$ cat config.mk
export PLATFORM = asap7
export DESIGN_NAME = bcd2bin32
export DESIGN_NICKNAME = d
export VERILOG_FILES = /design/src/rtl/bcd2bin32.sv
export SDC_FILE = /design/constraint.sdc
export NUM_CORES = 1
export LEC_CHECK = 0
export BUFFER_PORTS_ARGS = -buffer_cell BUFx4_ASAP7_75t_R
export CAP_MARGIN = 20
export CORE_UTILIZATION = 40
export CORNER = TC
export DETAILED_ROUTE_END_ITERATION = 6
export RECOVER_POWER = 50
export SLEW_MARGIN = 25
export SYNTH_ARGS = -nofsm -noshare
export SYNTH_HDL_FRONTEND = slang
export SYNTH_SLANG_ARGS = --single-unit
$ cat constraint.sdc
# times in ps, capacitances in fF
create_clock -name CLK -period 257 [get_ports CLK]
set_input_delay 51.4 -clock CLK [delete_from_list [all_inputs] [get_ports CLK]]
set_output_delay 51.4 -clock CLK [all_outputs]
set_load 2 [all_outputs]
$ cat src/rtl/bcd2bin32.sv
// -----------------------------------------------------------------------------
// bcd2bin32 -- sequential 10-digit BCD to 32-bit binary converter
//
// Reverse double-dabble: each BUSY cycle shifts the 72-bit pair {bcd, bin}
// right by one bit, then corrects every BCD digit that reads >= 8 by
// subtracting 3. After 32 such steps, bin holds the value modulo 2^32. The
// BCD register then holds whatever did not fit in 32 bits.
//
// The en/busy/fin handshake matches the binary-to-BCD converter, so a
// controller can drive either block in the same way.
//
// Ports
//   CLK          in   1   clock, rising edge
//   RST          in   1   asynchronous reset, active low
//   en           in   1   start request, sampled only in IDLE
//   bcd0..bcd9   in   4   BCD digits, bcd0 least significant; sampled on the
//                         accepting edge only
//   bin          out  32  binary result; valid with fin, held until next start
//   busy         out  1   high while converting and during the fin cycle
//   fin          out  1   one-cycle pulse, result valid
//   err          out  1   result invalid; valid with fin
//
// Optional feature (compile-time macro BCD2BIN_CHECK_EN)
//   Defined   : err flags an input digit > 9, or a value above 4294967295
//               (the BCD register is non-zero after the last shift).
//   Undefined : err is tied low and no checking logic is built.
// -----------------------------------------------------------------------------
module bcd2bin32 (
    input  logic        CLK,
    input  logic        RST,
    input  logic        en,
    input  logic [3:0]  bcd0,
    input  logic [3:0]  bcd1,
    input  logic [3:0]  bcd2,
    input  logic [3:0]  bcd3,
    input  logic [3:0]  bcd4,
    input  logic [3:0]  bcd5,
    input  logic [3:0]  bcd6,
    input  logic [3:0]  bcd7,
    input  logic [3:0]  bcd8,
    input  logic [3:0]  bcd9,
    output logic [31:0] bin,
    output logic        busy,
    output logic        fin,
    output logic        err
);

    localparam int DIGITS   = 10;
    localparam int BCD_W    = 4 * DIGITS;
    localparam int BIN_W    = 32;

    typedef enum logic [1:0] {
        IDLE    = 2'b00,
        BUSY    = 2'b01,
        FIN     = 2'b10,
        ILLEGAL = 2'b11
    } state_t;

    state_t             state_reg;
    logic [4:0]         bitcount_reg;
    logic [BCD_W-1:0]   bcd_reg;
    logic [BIN_W-1:0]   bin_reg;
    logic               busy_reg;
    logic               fin_reg;

    logic [BCD_W-1:0]   bcd_in;
    logic [BCD_W-1:0]   bcd_shifted;
    logic [BCD_W-1:0]   bcd_next;
    logic [BIN_W-1:0]   bin_next;
    logic               accept;
    logic               last_shift;

    assign bcd_in = {bcd9, bcd8, bcd7, bcd6, bcd5, bcd4, bcd3, bcd2, bcd1, bcd0};

    assign accept     = (state_reg == IDLE) && en;
    assign last_shift = (state_reg == BUSY) && (bitcount_reg == 5'd31);

    // One right shift of the 72-bit pair: the BCD LSB crosses into bin[31].
    assign bcd_shifted = {1'b0, bcd_reg[BCD_W-1:1]};
    assign bin_next    = {bcd_reg[0], bin_reg[BIN_W-1:1]};

    // Halving a BCD number moves a '1' from a digit's LSB into the next lower
    // digit's MSB, where it is worth 8 instead of 5. Subtracting 3 from any
    // digit that reads 8 or more restores the decimal weight.
    generate
        for (genvar gi = 0; gi < DIGITS; gi++) begin : g_digit_fix
            logic [3:0] digit;
            assign digit = bcd_shifted[4*gi +: 4];
            assign bcd_next[4*gi +: 4] = digit[3] ? (digit - 4'd3) : digit;
        end
    endgenerate

    // Control, shift datapath and handshake outputs.
    always_ff @(posedge CLK or negedge RST) begin
        if (!RST) begin
            state_reg    <= IDLE;
            bitcount_reg <= 5'd0;
            bcd_reg      <= '0;
            bin_reg      <= '0;
            busy_reg     <= 1'b0;
            fin_reg      <= 1'b0;
        end else begin
            case (state_reg)
                IDLE: begin
                    bitcount_reg <= 5'd0;
                    fin_reg      <= 1'b0;
                    if (en) begin
                        bcd_reg   <= bcd_in;
                        bin_reg   <= '0;
                        busy_reg  <= 1'b1;
                        state_reg <= BUSY;
                    end else begin
                        busy_reg  <= 1'b0;
                    end
                end

                BUSY: begin
                    bcd_reg  <= bcd_next;
                    bin_reg  <= bin_next;
                    busy_reg <= 1'b1;
                    if (bitcount_reg == 5'd31) begin
                        bitcount_reg <= 5'd0;
                        fin_reg      <= 1'b1;
                        state_reg    <= FIN;
                    end else begin
                        bitcount_reg <= bitcount_reg + 5'd1;
                        fin_reg      <= 1'b0;
                    end
                end

                FIN: begin
                    // bin and bcd_reg hold; only the handshake moves on.
                    bitcount_reg <= 5'd0;
                    fin_reg      <= 1'b0;
                    busy_reg     <= 1'b0;
                    state_reg    <= IDLE;
                end

                default: begin
                    // Unused encoding: recover to IDLE without a result.
                    bitcount_reg <= 5'd0;
                    fin_reg      <= 1'b0;
                    busy_reg     <= 1'b0;
                    state_reg    <= IDLE;
                end
            endcase
        end
    end

    assign bin  = bin_reg;
    assign busy = busy_reg;
    assign fin  = fin_reg;

`ifdef BCD2BIN_CHECK_EN
    logic             err_pend_reg;
    logic             err_reg;
    logic [DIGITS-1:0] digit_gt9;
    logic             digit_bad;
    logic             residual_nz;

    // A digit exceeds 9 when its MSB is set together with bit 2 or bit 1.
    generate
        for (genvar gi = 0; gi < DIGITS; gi++) begin : g_digit_chk
            assign digit_gt9[gi] = bcd_in[4*gi+3] & (bcd_in[4*gi+2] | bcd_in[4*gi+1]);
        end
    endgenerate

    assign digit_bad = |digit_gt9;

    // bcd_next on the final shift is the residual left after 32 halvings.
    // Anything non-zero there means the input did not fit in 32 bits.
    assign residual_nz = |bcd_next;

    always_ff @(posedge CLK or negedge RST) begin
        if (!RST) begin
            err_pend_reg <= 1'b0;
            err_reg      <= 1'b0;
        end else if (accept) begin
            err_pend_reg <= digit_bad;
            err_reg      <= 1'b0;
        end else if (last_shift) begin
            err_pend_reg <= err_pend_reg | residual_nz;
            err_reg      <= err_pend_reg | residual_nz;
        end
    end

    assign err = err_reg;
`else
    assign err = 1'b0;
`endif

endmodule

==> flow_summary.ini, run 1 <==
[logic_synthesis]
synth_top_area_share_pct = 50.2
yosysTopAreaCell = DFFASRHQNx1
synth_most_common_cell = DFFASRHQNx1
avgSynthCellArea_um2 = 0.155
netlist_top_cells_count = DFFASRHQNx1 (81), INVx1 (58), AO32x1 (39)
yosysWarnings = 1
async_flop_share_pct = 100
synthCells = 395
synthFlopType = DFFASRHQNx1
yosys_register_bits = 81
ys_top_cells_by_area = DFFASRHQNx1 (50%), AO32x1 (7.4%), INVx1 (4.1%)
seq_area_frac_synth_pct = 50.2
synth.distinct_cells = 29
syn_area_um2 = 61.1

[worst_setup_path]
crit_path_end_kind = flop
cp.arrival_ps = 289
crit_chain = BUFx2 > AND2x2 > BUFx3 > AO21x1 > AOI22x1
max_stage_delay_ps = 67
crit_fanout = 9
cp_top_family = buffers and inverters
critPathKind = reg2reg
cp_slowest_cell = DFFASRHQNx1
critPathLaunchType = flop
critPathRequiredTime_ps = 302
crit_buf_inv = 2

[timing]
max-slew-margin-rel_pct = -18.0
worst_pin_slew_ps = 377
setup_viol = 0
period_share_pct = 95.2
skew_ps = 4.53
fmax_mhz = 4090
fin_setup_tns_ps = 0
rsz0062_at_grt = no
finalHoldViolations = 0
finalCriticalPeriod_ps = 245
fin_ws_ps = 12.3
report.final.slew_viol_count = 82

[clock_network]
cts_hold_buf = 0
post_cts_resized = 0
cts_num_sinks = 81
cts_setup_buffers = 0
cts_buffers = 9
cts_tree = done
clk_latency_ps = 65
cts.htree.levels = 3
clkTransAtPathRegs_ps = 26
clk_path_buf_depth = 2
cts_root_buffer = BUFx4

[drt]
drtAntennaViolNets = 0
viasPerCell = 6.91
drt-initial-drc-count = 83
first_pass_iters = 4
drc = 0
via_count = 4458
avgRoutedWirePerCell_um = 2.04
wl_m4_um = 89
wl_m2_um = 526
wl_m3_um = 645
wl_um = 1320

[layout]
antennaDiodeCount = 0
area_growth_pct = 24.7
fin_nets = 593
drive_gt1_share_pct = 31.7
largest_reg_flops = 40

[place]
pre_cts_ws_ps = 18.9
place_congestion = 0.535
hpwl_um = 896
io_buffers = 76

[global_routing]
grt.overflow.total = 0
grt_pass1_wl_um = 2100
m2_usage_pct = 18.6
top_usage_layer = M2
use_m4_pct = 1.58
grt_max_degree = 82
globalRoutem3Util_pct = 15.4
grt_pass1_vias = 4129
grt_usage_pct = 7.94

[run_status]
violations = max-slew violations
status = finished with violations

[flow_run]
maxCapViolations = 0

[floorplan]
dieWidth_um = 14.4
start_util_pct = 40.9
num_rows = 45
chipHeight_um = 14.4
die_area_um2 = 206
io_pins = 78
core_area_um2 = 150

[pwr]
ir_drop_mv = 5.83
p_leak_nw = 51.6
power_density_nw_per_um2 = 27700

[min_path]
hp-class = in2reg
stage by stage:
step | utilization, % | area, um^2 | total power, mW | hold slack, ps | std cells
2_1_floorplan | - | 64.6 | 1.63 | 30.2 | 475
3_3_place_gp | 49.8 | 74.6 | 1.86 | 57.1 | 629
3_5_place_dp | 49.8 | 74.6 | 1.87 | 57.3 | 629
4_1_cts | 51.1 | 76.5 | 2.13 | 11.9 | 645
5_1_grt | 51.0 | 76.2 | 2.20 | 7.71 | 645
6_report | 51.0 | 76.2 | 2.12 | 14.6 | 645
power by group:
part           internal [mW]  switching, mW  total [mW]  leakage [nW]
Sequential             0.604          0.145       0.748          13.6
Combinational          0.616          0.491        1.11          35.6
Clock                  0.121          0.139       0.260          2.46
per-layer routing:
layer,up-vias,share of wire (%)
M1,1606,-
M3,257,49
M2,2526,40
M4,69,6.8
M7,-,0
M6,0,0
M5,0,4.0
path summary, 6_finish.rpt:
check	start	to	slack, ps	cells after the start
max	state_reg[1]	bcd_reg[27]	12	5
min	bcd9[3]	bcd_reg[39]	15	2
max reg2reg	state_reg[1]	bcd_reg[27]	12	5
min reg2reg	bcd_reg[39]	bcd_reg[38]	54	1
max in group asynchronous	RST	bin[1]	101	2
min in group asynchronous	RST	bcd_reg[17]	87	2
kinds of logic after synthesis:
kind of cell           Yosys count  share of synthesized area [%]
other                            2                          0.143
buffers and inverters           88                           8.18
XOR/XNOR                        24                           6.30
flip-flops                      81                           50.2
AO/OA/AOI/OAI                  138                           26.2
AND/OR/NAND/NOR                 62                           8.94
layout by cell type (no fill, tap or decap), types with 4 or more instances in the layout:
master,count
BUFx6f,5
DFFASRHQNx1,81
INVx1,58
OA211x2,12
AND2x2,9
AO22x1,10
OR3x1,9
TIEHIx1,81
OR2x2,10
BUFx4,85
AND3x1,5
AOI22x1,9
XNOR2x2,13
AO32x1,39
OA21x2,11
OAI21x1,17
AO21x1,18
BUFx3,7
NAND2x1,24
AO221x1,6
BUFx2,4
AOI21x1,15
XOR2x2,11
area by class of cell:
class | instances | area [um^2]
repair buffers | 92 | 9.39
clock buffers | 12 | 1.53
fillers | 827 | 73.4
multi-input cells | 224 | 25.3
tie cells | 82 | 3.59
inverters | 60 | 2.68
well taps | 90 | 2.62
flip-flops and latches | 81 | 30.7
clock inverters | 4 | 0.379
Power figures use the tool's default switching activity.
==> run 2, diff against run 1 <==
==> constraint.sdc (replaced) <==
# times in ps, capacitances in fF
create_clock -name CLK -period 252 [get_ports CLK]
set_input_delay 50.4 -clock CLK [delete_from_list [all_inputs] [get_ports CLK]]
set_output_delay 50.4 -clock CLK [all_outputs]
set_load 2 [all_outputs]
==> flow_summary.ini, run 2 (synthesis gave the netlist of run 1 again) <==
[layout]
area_growth_pct = 24.7
fin_nets = 594
final_cell_mix = BUFx4 (85), DFFASRHQNx1 (81), TIEHIx1 (81), INVx1 (58), AO32x1 (39)
drive_gt1_share_pct = 31.8
largest_reg_flops = 40
antennaDiodeCount = 0
final_common_cell = BUFx4
final_core_util_pct = 51.0

[clock_network]
cts_tree = done
post_cts_resized = 0
cts_buffers = 9
clk_path_buf_depth = 2
cts_num_sinks = 81
cts_hold_buf = 0
clk_latency_ps = 64
cts_setup_buffers = 0
cts.htree.levels = 3
cts_root_buffer = BUFx4
clkTransAtPathRegs_ps = 24

[global_routing]
grt_pass1_vias = 4080
grt_max_degree = 82
grt_pass1_wl_um = 2080
grt_usage_pct = 7.79
grt.overflow.total = 0

[place]
pre_cts_ws_ps = 16.0
io_buffers = 76
hpwl_um = 886
place_congestion = 0.537

[worst_setup_path]
critPathRequiredTime_ps = 297
crit_fanout = 9
cp.arrival_ps = 283
reg2reg_from = state_reg[0]
r2r_cells = 5
critPathKind = reg2reg
crit_start = state_reg[0]
critPathLaunchType = flop
crit_path_end_kind = flop

[drt]
drt-initial-drc-count = 120
drtAntennaViolNets = 0
drc = 0
wl_um = 1290
via_count = 4432
first_pass_iters = 4
avgRoutedWirePerCell_um = 2.00
viasPerCell = 6.86

[run_status]
status = finished with violations
violations = max-slew violations

[timing]
fin_setup_tns_ps = 0
setup_viol = 0
fin_ws_ps = 13.6
rsz0062_at_grt = no
report.final.slew_viol_count = 82
period_share_pct = 94.6
fmax_mhz = 4190
worst_pin_slew_ps = 389
finalCriticalPeriod_ps = 238
skew_ps = 4.11
whs_ps = 14.5
finalHoldViolations = 0
max-slew-margin-rel_pct = -21.5

[floorplan]
core_area_um2 = 150
chipHeight_um = 14.4
start_util_pct = 40.9
num_rows = 45
dieWidth_um = 14.4
io_pins = 78
die_area_um2 = 206

[min_path]
hp-class = in2reg
hp-start = bcd9[3]
hold_depth = 2

[pwr]
ir_drop_mv = 5.91
power_density_nw_per_um2 = 28000
p_leak_nw = 51.6

[flow_run]
maxCapViolations = 0
==> run 2: cell types whose count changed in the layout (fill, tap and decap cells not counted), sizes merged <==
| cell | before | now |
|---|---|---|
| BUF | 104 | 106 |
| INV | 64 | 63 |
==> run 2: worst max-delay path: stages, from the launching register on <==
cell	delay (ps)
DFFASRHQNx1	69
INVx2	27
AND2x2	40
BUFx2	36
AO221x1	36
OAI21x1	9
==> run 2: layout make-up <==
class	count	area, um^2
clock inverters	3	0.262
clock buffers	13	1.47
repair buffers	93	9.55
inverters	60	2.68
multi-input cells	224	25.3
fillers	769	73.4
tie cells	82	3.59
well taps	90	2.62
flip-flops and latches	81	30.7
==> run 2: routing by layer <==
metal	part of all wire [%]	routed length (um)	vias to the layer above	global-route usage [%]
M2	40	516	2500	18.5
M6	0	0	0	0
M3	49	630	252	14.9
M1	-	-	1608	-
M5	4.5	58	0	3.31
M7	0	0	-	0
M4	6.6	85	72	1.62
==> run 2: through the flow <==
stage	power [mW]	area, um^2	std cells
3_3_place_gp	1.90	74.7	630
5_1_grt	2.22	76.2	646
2_1_floorplan	1.66	64.6	475
3_5_place_dp	1.91	74.7	630
6_report	2.14	76.2	646
4_1_cts	2.15	76.4	646
==> run 2: power by group <==
group | internal (mW) | switching (mW)
Clock | 0.111 | 0.133
Sequential | 0.616 | 0.146
Combinational | 0.629 | 0.501
==> run 2: path summary, 6_finish.rpt <==
| path | end | slack (ps) |
|---|---|---|
| min in group asynchronous | bcd_reg[18] | 74 |
| max in group asynchronous | bin[1] | 90 |
| worst max register to register | bcd_reg[21] | 14 |
| worst min-delay path | bcd_reg[39] | 14 |
| worst min register to register | bcd_reg[38] | 54 |
| worst max-delay path | bcd_reg[21] | 14 |
==> run 3, diff against run 2 <==
--- a/config.mk
+++ b/config.mk
@@ -5,11 +5,12 @@
 export SDC_FILE = /design/constraint.sdc
 export NUM_CORES = 1
 export LEC_CHECK = 0
-export BUFFER_PORTS_ARGS = -buffer_cell BUFx4_ASAP7_75t_R
 export CAP_MARGIN = 20
 export CORE_UTILIZATION = 40
 export CORNER = TC
 export DETAILED_ROUTE_END_ITERATION = 6
+export DONT_BUFFER_PORTS = 1
+export HOLD_SLACK_MARGIN = 15.0
 export RECOVER_POWER = 50
 export SLEW_MARGIN = 25
 export SYNTH_ARGS = -nofsm -noshare
==> flow_summary.ini, run 3 (synthesis gave the netlist of run 1 again) <==
[min_path]
hp-class = in2reg

[timing]
report.final.slew_viol_count = 79
finalHoldViolations = 0
period_share_pct = 96.1
fin_setup_tns_ps = 0
worst_pin_slew_ps = 362
skew_ps = 4.89
max-slew-margin-rel_pct = -13.1
rsz0062_at_grt = no
fmax_mhz = 4130
fin_ws_ps = 9.80
setup_viol = 0
whs_ps = 19.5
finalCriticalPeriod_ps = 242

[drt]
drt-initial-drc-count = 153
drtAntennaViolNets = 0
drc = 0
via_count = 4330
viasPerCell = 7.04
wl_um = 1310
avgRoutedWirePerCell_um = 2.13
first_pass_iters = 4

[worst_setup_path]
crit_fanout = 44
critPathRequiredTime_ps = 297
crit_buf_inv = 2
critPathLaunchType = flop
cp.arrival_ps = 287
cp_top_family = compound AO/OA/AOI/OAI gates
critPathKind = reg2reg
cp_slowest_cell = DFFASRHQNx1
crit_path_end_kind = flop
max_stage_delay_ps = 67
crit_chain = BUFx2 > OAI21x1 > BUFx6f > AO21x1 > AOI22x1

[clock_network]
cts_num_sinks = 81
cts_hold_buf = 47
clk_path_buf_depth = 2
clkTransAtPathRegs_ps = 27
cts_tree = done
cts.htree.levels = 3
clk_latency_ps = 65
cts_setup_buffers = 0
cts_root_buffer = BUFx4
cts_buffers = 9

[global_routing]
grt.overflow.total = 0
grt_pass1_vias = 3962
grt_pass1_wl_um = 2050
grt_usage_pct = 7.78
grt_max_degree = 79

[place]
place_inst = 551
placed_cell_area_um2 = 66.5
hpwl_um = 871
io_buffers = 0
place_congestion = 0.529
pre_cts_ws_ps = 14.9

[layout]
instances_no_fill = 615
fin_nets = 563
final_cell_mix = DFFASRHQNx1 (81), TIEHIx1 (81), INVx1 (58), BUFx2 (51), AO32x1 (39)
area_growth_pct = 17.1
drive_gt1_share_pct = 27.8
antennaDiodeCount = 0
fin_area_um2 = 71.6
largest_reg_flops = 40
final_core_util_pct = 47.8

[pwr]
power_density_nw_per_um2 = 28200
power_mw = 2.02
p_leak_nw = 44.4
ir_drop_mv = 5.85

[floorplan]
io_pins = 78
dieWidth_um = 14.4
num_rows = 45
start_util_pct = 40.9
core_area_um2 = 150
chipHeight_um = 14.4
die_area_um2 = 206

[run_status]
status = finished with violations
violations = max-slew violations

[flow_run]
maxCapViolations = 0
run 3: cell count changes in the layout (fill, tap and decap cells not counted):
cell,previous run,this run
BUFx3,8,7
BUFx10,2,1
INVx2,1,2
BUFx6f,6,5
INVx6,0,1
BUFx2,5,51
BUFx4,85,9
run 3: power by group:
part	total [mW]	leakage [nW]	internal (mW)	switching, mW
clock network	0.237	2.01	0.0956	0.142
logic	1.01	28.8	0.528	0.486
registers	0.763	13.6	0.615	0.148
total	2.02	44.4	1.24	0.776
run 3: worst reg2reg max path, stage by stage, from the launching register on:
cell         delay [ps]
DFFASRHQNx1          67
BUFx2                39
OAI21x1              22
BUFx6f               31
AO21x1               50
AOI22x1              15
run 3: path summary, 6_finish.rpt:
kind	endpoint	cells past startpoint	slack, ps	start
max in group asynchronous	bcd_reg[21]	4	45	RST
min in group asynchronous	bcd_reg[13]	3	90	RST
worst max-delay path	bcd_reg[31]	5	10	state_reg[1]
worst min register to register	bcd_reg[36]	1	53	bcd_reg[37]
worst max register to register	bcd_reg[31]	5	10	state_reg[1]
worst min-delay path	bcd_reg[25]	3	19	bcd6[1]
run 3: area by class of cell:
| type | count | area, um^2 |
|---|---|---|
| clock buffer | 11 | 1.20 |
| inverter | 60 | 2.65 |
| timing repair buffer | 62 | 4.99 |
| multi-input combinational | 224 | 25.3 |
| tie | 82 | 3.59 |
| fill | 771 | 78.0 |
| clock inverter | 5 | 0.467 |
| tap | 90 | 2.62 |
| sequential | 81 | 30.7 |
run 3: per-layer routing:
layer	share of wire [%]	routed length (um)	GRT usage, %	up-vias
M7	0	0	0	-
M6	0	0	0	0
M5	5.9	78	3.73	0
M4	8.5	112	1.87	71
M1	-	-	-	1546
M3	49	644	15.2	277
M2	36	476	17.4	2436
